`src/rtl/axis_rr_arbiter.sv`:
```
// axis_rr_arbiter: packet-granular round-robin arbiter that shares one
// AXI4-Stream output among S source streams. A source that wins arbitration
// owns the output until its tlast beat transfers; the next arbitration happens
// in the idle cycle that follows, searching cyclically from the last winner + 1.
module axis_rr_arbiter #(
  parameter int S  = 4,
  parameter int N  = 1,
  parameter int IW = $clog2(S)
) (
  input  logic               aclk,
  input  logic               areset,
  input  logic               enable,
  input  logic [S-1:0]       s_tvalid,
  output logic [S-1:0]       s_tready,
  input  logic [S*8*N-1:0]   s_tdata,
  input  logic [S-1:0]       s_tlast,
  output logic               m_tvalid,
  input  logic               m_tready,
  output logic [8*N-1:0]     m_tdata,
  output logic               m_tlast,
  output logic [IW-1:0]      m_tid,
  output logic [S-1:0]       grant,
  output logic [15:0]        beats
);

  localparam int DW = 8 * N;

  typedef enum logic [0:0] {
    IDLE = 1'b0,
    BUSY = 1'b1
  } state_t;

  state_t          state_q, state_d;
  logic [S-1:0]    grant_q, grant_d;
  logic [IW-1:0]   tid_q, tid_d;
  logic [IW-1:0]   last_q, last_d;
  logic [15:0]     beats_q, beats_d;

  logic            pick_found_s;
  logic [IW-1:0]   pick_s;
  logic            sel_valid_s;
  logic            sel_last_s;
  logic [DW-1:0]   sel_data_s;
  logic            xfer_s;

  // Source index reached by stepping 'offset' places past 'base', wrapping at S.
  function automatic logic [IW-1:0] wrap_idx(input logic [IW-1:0] base, input int offset);
    int sum;
    sum = (int'(base) + offset) % S;
    return IW'(sum);
  endfunction

  // Round-robin search: first requesting source after the last winner.
  always_comb begin
    pick_found_s = 1'b0;
    pick_s       = {IW{1'b0}};
    for (int k = 1; k <= S; k++) begin
      if (!pick_found_s && s_tvalid[wrap_idx(last_q, k)]) begin
        pick_found_s = 1'b1;
        pick_s       = wrap_idx(last_q, k);
      end else begin
        pick_found_s = pick_found_s;
      end
    end
  end

  // Select the granted source's tvalid/tdata/tlast.
  always_comb begin
    sel_valid_s = 1'b0;
    sel_last_s  = 1'b0;
    sel_data_s  = {DW{1'b0}};
    for (int i = 0; i < S; i++) begin
      if (tid_q == IW'(i)) begin
        sel_valid_s = s_tvalid[i];
        sel_last_s  = s_tlast[i];
        sel_data_s  = s_tdata[i*DW +: DW];
      end else begin
        sel_valid_s = sel_valid_s;
      end
    end
  end

  // Zero-latency datapath while a packet owns the output; quiet when idle.
  always_comb begin
    m_tvalid = 1'b0;
    m_tdata  = {DW{1'b0}};
    m_tlast  = 1'b0;
    s_tready = {S{1'b0}};
    if (state_q == BUSY) begin
      m_tvalid = sel_valid_s;
      m_tdata  = sel_data_s;
      m_tlast  = sel_last_s;
      s_tready = grant_q & {S{m_tready}};
    end else begin
      m_tvalid = 1'b0;
    end
  end

  assign xfer_s = (state_q == BUSY) && sel_valid_s && m_tready;

  // Next-state logic: grant between packets, count beats, release on tlast.
  always_comb begin
    state_d = state_q;
    grant_d = grant_q;
    tid_d   = tid_q;
    last_d  = last_q;
    beats_d = beats_q;
    case (state_q)
      IDLE: begin
        if (enable && pick_found_s) begin
          state_d = BUSY;
          grant_d = {{(S-1){1'b0}}, 1'b1} << pick_s;
          tid_d   = pick_s;
          last_d  = pick_s;
          beats_d = 16'd0;
        end else begin
          state_d = IDLE;
        end
      end
      BUSY: begin
        if (xfer_s) begin
          if (beats_q != 16'hFFFF) begin
            beats_d = beats_q + 16'd1;
          end else begin
            beats_d = beats_q;
          end
          if (sel_last_s) begin
            state_d = IDLE;
            grant_d = {S{1'b0}};
          end else begin
            state_d = BUSY;
          end
        end else begin
          state_d = BUSY;
        end
      end
      default: begin
        state_d = IDLE;
        grant_d = {S{1'b0}};
      end
    endcase
  end

  // State registers; reset points the pointer at S-1 so source 0 wins first.
  always_ff @(posedge aclk or posedge areset) begin
    if (areset) begin
      state_q <= IDLE;
      grant_q <= {S{1'b0}};
      tid_q   <= {IW{1'b0}};
      last_q  <= IW'(S - 1);
      beats_q <= 16'd0;
    end else begin
      state_q <= state_d;
      grant_q <= grant_d;
      tid_q   <= tid_d;
      last_q  <= last_d;
      beats_q <= beats_d;
    end
  end

  assign grant = grant_q;
  assign m_tid = tid_q;
  assign beats = beats_q;

endmodule

```
`config.mk`:
```
export PLATFORM = ihp-sg13g2
export DESIGN_NAME = axis_rr_arbiter
export DESIGN_NICKNAME = d
export VERILOG_FILES = /design/src/rtl/axis_rr_arbiter.sv
export SDC_FILE = /design/constraint.sdc
export NUM_CORES = 1
export LEC_CHECK = 0
export BUFFER_PORTS_ARGS = -buffer_cell sg13g2_buf_2
export CAP_MARGIN = 20
export CORE_AREA = 18 18 105 108
export DETAILED_ROUTE_END_ITERATION = 8
export DIE_AREA = 0 0 123 126
export GPL_TIMING_DRIVEN = 0
export HOLD_SLACK_MARGIN = 0.15
export PLACE_DENSITY = 0.69
export SYNTH_ARGS = -nofsm -noshare
export SYNTH_HDL_FRONTEND = slang
export SYNTH_SLANG_ARGS = --single-unit
```
`constraint.sdc`:
```
create_clock -name aclk -period 2.45 [get_ports aclk]
set_input_delay 0.1225 -clock aclk [delete_from_list [all_inputs] [get_ports aclk]]
set_output_delay 0.1225 -clock aclk [all_outputs]
set_load 0.1 [all_outputs]
```
==> flow_summary.toml, run 1 <==
[cells_and_area]
seq_area_um2 = 1225
drive_above_1_share = 0.3116
diodes = 0
fill_cells = 444
layout.cells.non_filler = 292
fin_nets = 335
postLayoutCoreUtil = 0.5314
area_growth_pct = 29.41
final_cell_mix = "83 x buf_2, 25 x dfrbpq_1, 18 x and2_1"
final_common_cell = "buf_2"
design_area_um2 = 3992
multi_input_area_um2 = 1727

[worst_setup_path]
cp_cell_sequence = "buf_2 > buf_1 > mux4_1 > and2_1 > buf_2"
cp.arrival_ps = 1450
cp-start-kind = "flip-flop"
slowest_delay_ps = 320
cp-end-kind = "output port"
crit_required_ps = 2330
crit_type = "reg2out"
path_max_fanout = 8
cp_slowest_cell = "mux4_1"
cp_common_cell = "buf_2"

[drt]
drtPass1Iterations = 4
routed_via_density = 5.860
wl_per_cell_um = 26.94
via_count = 1711
drt-initial-drc-count = 107
drc = 0
wl_um = 7866
ant_nets = 0

[clock_tree]
postCtsSetupRepairBufs = 0
clock_latency_ps = 200
cts_root_buf = "buf_4"
cts.sinks = 25
cts_tree = "built"
cts.clk_slew.worst_paths_ps = 50
holdBufCountCts = 0
cts_made_buffers = 5
cts_resized = 0
htree_levels = 2
clock_path_buffers = 2

[synth]
yosysUniqueCellTypes = 28
synth_compound_area_frac = 0.1359
synth-xor-area-share = 0.009412
ys_ff_latch = 25
yosysWarnings = 1
synth_nets = 235
synthMuxAreaShare = 0.1353
postSynthAreaPerCell_um2 = 16.15
synth-simple-area-share = 0.2794
synth_comb_area_leader = "simple AND/OR/NAND/NOR gates"
syn-cell-area_um2 = 3084
ys_seq_area_frac = 0.3971
syn_inst = 191

[floorplan]
io_pins = 80
nWellTaps = 0
row_count = 23
coreArea_um2 = 7512
die_w_um = 123
fp.dieH_um = 126
dieArea_um2 = 15500
initial_core_util = 0.4106

[placement]
port_buffers = 79
dp_cells = 284
dp_slack_ps = 960.4
place_congestion = 0.6161
place_area_um2 = 3903
dpl.hpwl_um = 6302

[power]
ir_worst_vdd_mv = 4.506
p_leak_nw = 240.9
power_density_nw_per_um2 = 628.9
seqPwrFrac = 0.319
totalPowerFinal_mw = 2.510
power_switching_mw = 1.261
pwr-share-comb = 0.611
swShare = 0.5023
internal-power_mw = 1.249
p_clk_frac = 0.069

[timing]
finalClockSkew_ps = 8.257
slew_viol_final = 0
hold_ws_ps = 172.7
final-hold-violation-count = 0
drv_fanout = 0
setup_viol = 0
rsz0062_at_grt = "false"
max_slew.worst_pin.slew_ps = 427.9
fin_crit_sh = 0.6414
fin_setup_tns_ps = 0
slew_headroom = 0.8293
finalWorstSetupSlack_ps = 878.7
max_freq_mhz = 636.4
period_needed_ps = 1571

[global_route]
grtUsageTotal = 0.07161
antenna_found_initial = 0
grt.overflow.total = 0
grt_pass1_vias = 1862
grt_max_degree = 9
grt_first_pass_wirelength_um = 12340

[outcome]
status = "finished clean"

[min_path]
hp-class = "in2reg"

[flow_run]
cap_viol_max_count = 0
## worst max-delay path, delay by kind of cell (launching register included)
kind,cells,cell delay [ps]
simple gates,1,90
mux,1,320
buf+inv,3,620
flops,1,210
## Yosys cell counts
master	n	area share
nand3_1	8	0.024
nand4_1	8	0.028
mux4_1	10	0.12
dfrbpq_1	25	0.40
nand2_1	14	0.033
a21o_1	13	0.054
and2_1	18	0.053
a21oi_2	1	0.0047
or4_1	1	0.0047
nand2b_1	5	0.015
buf_2	4	0.012
nor2b_1	4	0.012
o21ai_1	15	0.044
buf_4	1	0.0047
or3_1	1	0.0041
nand3b_1	3	0.012
buf_1	3	0.0071
nor4_1	6	0.021
and4_2	1	0.0053
nor2_1	11	0.026
a22oi_1	2	0.0070
xnor2_1	2	0.0094
nor3_1	6	0.018
and4_1	2	0.0094
or2_1	5	0.015
mux2_1	2	0.012
inv_1	11	0.019
a21oi_1	9	0.026
## power groups by stage
stage	sequential [mW]	combinational (mW)	clock (mW)
floorplan	1.13	0.888	0
global placement	0.816	1.48	0
detailed placement	0.810	1.54	0
CTS	0.802	1.54	0.176
global route	0.821	1.62	0.193
finish	0.802	1.53	0.174
## registers in the layout (all words and copies together), names as in the netlist
signal and cells:
beats 16, grant 4, last_q 2, m_tid 2
state_q 1
## layout make-up
type,count,area share
multi-input combinational,147,0.4327
sequential,25,0.3068
timing repair buffer,93,0.2050
clock buffer,5,0.01818
buffer,8,0.01818
inverter,11,0.01500
clock inverter,3,0.004091
## cells by family (layout without fill, tap and decap cells)
family,Yosys count,after routing
and+or+nand+nor,93,93
AOI/OAI and AO/OA,40,40
xor gates and xnor gates,2,2
DFF,25,25
muxes,12,12
buffers and inverters,19,120
## per-layer routing
layer | wire length, um | GRT usage | vias up | part of all wire
Metal2 | 4093 | 0.1801 | 776 | 0.52
Metal3 | 3701 | 0.1145 | 14 | 0.47
Metal1 | - | - | 921 | -
Metal4 | 71 | 0.0009236 | 0 | 0.0090
Metal5 | 0 | 0 | - | 0
## worst paths after layout
kind	start	to	slack (ps)	depth (start not counted)
max in group asynchronous	areset	beats[14]	1880	4
min in group asynchronous	areset	beats[8]	400	4
setup reg to reg	beats[0]	beats[12]	920	7
hold reg to reg	grant[1]	grant[1]	330	2
setup / recovery	m_tid[1]	m_tdata[6]	880	5
hold / removal	enable	state_q	170	3
No activity file was read; power rests on OpenSTA's default activity.
==> inputs of run 2 (changes only) <==
clock period = 1.55 ns   (was 2.45 ns; I/O delays follow)
==> run 2 against run 1 <==
  * Sequential power up 58%
  * Global-route usage unchanged
  * Setup slack worse by 750 ps
  * Highest routed layer unchanged
  * Critical endpoint is now beats[12]
  * Register-to-register slack worse by 790 ps
  * Via count up 1.6%
  * Clock power up 58%
  * Clock skew about the same
  * Final cell count up 1.0%
  * Critical path depth up 1
  * Power up 61%
  * First-iteration DRC count down 21%
==> flow_summary.toml, run 2 (synthesized netlist as in run 1, its figures left out) <==
[timing]
slew_headroom = 0.8925
hold_ws_ps = 214.9
fin_crit_sh = 0.9150
drv_fanout = 0
finalWorstSetupSlack_ps = 131.8
period_needed_ps = 1418
finalClockSkew_ps = 8.582
max_freq_mhz = 705.1
fin_setup_tns_ps = 0
max_slew.worst_pin.slew_ps = 269.6
rsz0062_at_grt = "false"
final-hold-violation-count = 0
slew_viol_final = 0
setup_viol = 0

[global_route]
grt_first_pass_wirelength_um = 12350
grtUsageTotal = 0.07161
grt.overflow.total = 0
grt_pass1_vias = 1868
grt_max_degree = 9
antenna_found_initial = 0

[placement]
place_area_um2 = 3903
dp_cells = 284
dp_slack_ps = 60.39
port_buffers = 79
place_congestion = 0.6161
dpl.hpwl_um = 6302

[drt]
drtPass1Iterations = 4
ant_nets = 0
via_count = 1739
wl_per_cell_um = 26.99
wl_um = 7963
drt-initial-drc-count = 85
drc = 0
routed_via_density = 5.895

[flow_run]
cap_viol_max_count = 0

[cells_and_area]
largest_reg_flops = 16
final_cell_mix = "79 x buf_2, 25 x dfrbpq_1, 18 x and2_1"
drive_above_1_share = 0.3288
fin_nets = 338
seq_area_um2 = 1225
design_area_um2 = 4095
diodes = 0
postLayoutCoreUtil = 0.5452
layout.cells.non_filler = 295
multi_input_area_um2 = 1749
area_growth_pct = 32.76
final_common_cell = "buf_2"
fill_cells = 431

[worst_setup_path]
slowest_delay_ps = 320
r2r-start = "beats[5]"
path_max_fanout = 8
path_buf_inv = 1
cp-start-kind = "flip-flop"
cp_slowest_cell = "or4_1"
cp_top_family = "simple AND/OR/NAND/NOR gates"
cp.arrival_ps = 1510
crit_type = "reg2reg"
cp_cell_sequence = "nand4_1 > or4_1 > a21oi_2 > buf_2 > nand2b_1 > a21o_1"
reg2reg_depth = 6
crit_required_ps = 1640
r2r_end = "beats[12]"
cp-end-kind = "flip-flop"
reg2reg_slack_ps = 130

[floorplan]
initial_core_util = 0.4106
dieArea_um2 = 15500
nWellTaps = 0
row_count = 23
die_w_um = 123
io_pins = 80
fp.dieH_um = 126
coreArea_um2 = 7512

[power]
power_density_nw_per_um2 = 985.3
totalPowerFinal_mw = 4.035
p_leak_nw = 237.4
ir_worst_vdd_mv = 8.887

[clock_tree]
cts.sinks = 25
cts_root_buf = "buf_4"
clock_latency_ps = 200
clock_path_buffers = 2
cts.clk_slew.worst_paths_ps = 50
cts_made_buffers = 5
cts_tree = "built"
htree_levels = 2

[outcome]
status = "finished clean"

[min_path]
whs_path_depth = 3
hp-class = "in2reg"
worstHoldStart = "s_tlast[1]"
holdPathEnd = "state_q"
run 2: area by class of cell:
class | instances | share of cell area
buffer | 8 | 0.01772
inverter | 11 | 0.01462
clock inverter | 3 | 0.003988
sequential | 25 | 0.2991
timing repair buffer | 96 | 0.2198
clock buffer | 5 | 0.01772
multi-input combinational | 147 | 0.4271
run 2: worst max path at each step:
stage | from | endpoint | slack, ps | depth (start not counted)
final | beats[5] | beats[12] | 130 | 6
after global routing | state_q | m_tlast | 9 | 6
after CTS | beats[0] | beats[12] | 40 | 7
after detailed placement | beats[0] | beats[12] | 60 | 7
after global placement | beats[0] | beats[12] | 160 | 5
after floorplan | beats[0] | beats[13] | 20 | 5
run 2: timing repair:
| item | in CTS | in global routing |
|---|---|---|
| setup buffers | 0 | 2 |
| hold buffers | 1 | 0 |
| hold endpoints to repair | 1 | 0 |
| pin swaps | 0 | 1 |
| gates resized for setup | 1 | 11 |
| setup endpoints to repair | 1 | 15 |
run 2: layer usage:
metal	GRT usage	wire length, um	vias to the layer above
Metal2	0.1801	4188	797
Metal1	-	-	929
Metal5	0	0	-
Metal4	0.0009236	70	0
Metal3	0.1145	3704	13
run 2: worst register-to-register path: stages (launching register included):
cell,delay [ps]
dfrbpq_1,260
nand4_1,280
or4_1,320
a21oi_2,100
buf_2,150
nand2b_1,100
a21o_1,100
run 2: report_power, final:
| part | switching [mW] | internal [mW] |
|---|---|---|
| Combinational | 1.72 | 0.776 |
| Clock | 0.149 | 0.125 |
| Sequential | 0.136 | 1.13 |
==> inputs of run 3 (changes only) <==
MAX_ROUTING_LAYER = Metal4   (was default)
PLACE_DENSITY = 0.72   (was 0.69)
clock period = 1.3 ns   (was 1.55 ns; I/O delays follow)
==> run 3 against run 2 <==
  * Clock skew up 0.63 ps
  * Clock-buffer cell count did not move
  * Final cell count up 2.4%
  * Setup slack worse by 83 ps
  * Utilization up 2.9 points
  * Register-to-register slack worse by 80 ps
  * Clock power grew 19%
  * Non-clock buffer count increased by 7
  * Sequential power increased by 21%
  * Global-route usage rose by 2.4 points
==> flow_summary.toml, run 3 (synthesized netlist as in run 1, its figures left out) <==
[outcome]
status = "finished clean"

[global_route]
grt.overflow.total = 0
grt_pass1_vias = 1795
grt_first_pass_wirelength_um = 11860
grt_max_degree = 9
antenna_found_initial = 0
grtUsageTotal = 0.09513

[timing]
slew_viol_final = 0
slew_headroom = 0.8819
finalClockSkew_ps = 9.212
setup_viol = 0
hold_ws_ps = 185.2
final-hold-violation-count = 0
finalWorstSetupSlack_ps = 48.35
fin_crit_sh = 0.9628
period_needed_ps = 1252
max_freq_mhz = 798.9
drv_fanout = 0
max_slew.worst_pin.slew_ps = 296.2

[floorplan]
fp.dieH_um = 126
row_count = 23
initial_core_util = 0.4106
die_w_um = 123
nWellTaps = 0
io_pins = 80
coreArea_um2 = 7512
dieArea_um2 = 15500

[placement]
dp_slack_ps = -139.0
place_congestion = 0.7540
dp_cells = 283
port_buffers = 79
dpl.hpwl_um = 6153
place_area_um2 = 3928

[clock_tree]
cts_made_buffers = 5
cts_root_buf = "buf_4"
clock_path_buffers = 2
htree_levels = 2
cts.sinks = 25
clock_latency_ps = 200
cts_tree = "built"
cts.clk_slew.worst_paths_ps = 50

[power]
swShare = 0.4755
internal-power_mw = 2.685
seqPwrFrac = 0.302
power_switching_mw = 2.434
totalPowerFinal_mw = 5.120
p_clk_frac = 0.064
power_density_nw_per_um2 = 1188
ir_worst_vdd_mv = 14.61
p_leak_nw = 224.5
pwr-share-comb = 0.634

[cells_and_area]
diodes = 0
fin_nets = 345
final_common_cell = "buf_2"
final_cell_mix = "79 x buf_2, 18 x and2_1, 18 x dfrbpq_2"
fill_cells = 439
largest_reg_flops = 16
multi_input_area_um2 = 1755
layout.cells.non_filler = 302
design_area_um2 = 4311
drive_above_1_share = 0.4040
seq_area_um2 = 1257
area_growth_pct = 39.76

[drt]
routed_via_density = 5.844
drt-initial-drc-count = 83
ant_nets = 0
wl_um = 7891
drtPass1Iterations = 4
drc = 0
wl_per_cell_um = 26.13
via_count = 1765

[worst_setup_path]
crit_required_ps = 1370
cp_common_cell = "buf_2"
cp_slowest_cell = "or4_1"
cp-start-kind = "flip-flop"
crit_type = "reg2reg"
cp_top_family = "simple AND/OR/NAND/NOR gates"
cp_cell_sequence = "buf_2 > nand4_1 > or4_1 > a21oi_2 > buf_8 > buf_2 > nand2_1 > o21ai_1"
path_max_fanout = 8
slowest_delay_ps = 290
cp-end-kind = "flip-flop"
reg2reg_slack_ps = 50
path_buf_inv = 3
cp.arrival_ps = 1320

[flow_run]
cap_viol_max_count = 0

[min_path]
hp-class = "in2reg"
-- run 3: metrics by stage --
step / utilization / setup TNS, ps
final: 0.5739 / 0
after global routing: 0.5739 / -52.15
after CTS: 0.5522 / 0
after detailed placement: 0.5229 / -789.8
after global placement: 0.5104 / 0
after floorplan: - / 0
-- run 3: worst paths after layout --
check,startpoint,to,cells after the start
min,s_tlast[1],state_q,3
max in group asynchronous,areset,last_q[1],5
max reg2reg,beats[0],beats[10],8
max,beats[0],beats[10],8
min in group asynchronous,areset,beats[9],3
min reg2reg,grant[1],grant[1],2
-- run 3: final cells by class --
type,instances,area share
multi-input combinational,147,0.4070
sequential,25,0.2917
timing repair buffer,104,0.2517
clock buffer,5,0.01684
buffer,7,0.01515
inverter,11,0.01389
clock inverter,3,0.003788
-- run 3: tightest hold or removal path: cells and delay by family --
family	cells	cell delay [ps]
mux	1	180
compound gates	1	60
buf+inv	1	50
-- run 3: power by group through the flow --
stage / Combinational (mW) / Clock (mW) / Sequential, mW
floorplan: 1.67 / 0 / 2.15
global placement: 2.79 / 0 / 1.56
detailed placement: 2.89 / 0 / 1.56
CTS: 3.01 / 0.331 / 1.55
global route: 3.40 / 0.362 / 1.57
finish: 3.25 / 0.327 / 1.54
-- run 3: layer usage --
layer	GRT usage	vias up	wire (um)
Metal5	-	-	0
Metal1	-	939	-
Metal2	0.1589	779	3841
Metal3	0.1163	47	3802
Metal4	0.002463	0	246
-- run 3: timing repair --
| item | 4_1_cts | 5_1_grt |
|---|---|---|
| endpoints found under the setup margin | 24 | 22 |
| endpoints found under the hold margin | 1 | 0 |
| resized for setup | 18 | 18 |
| hold buffers | 1 | 0 |
| pin swaps | 2 | 5 |
| setup buffers | 5 | 6 |
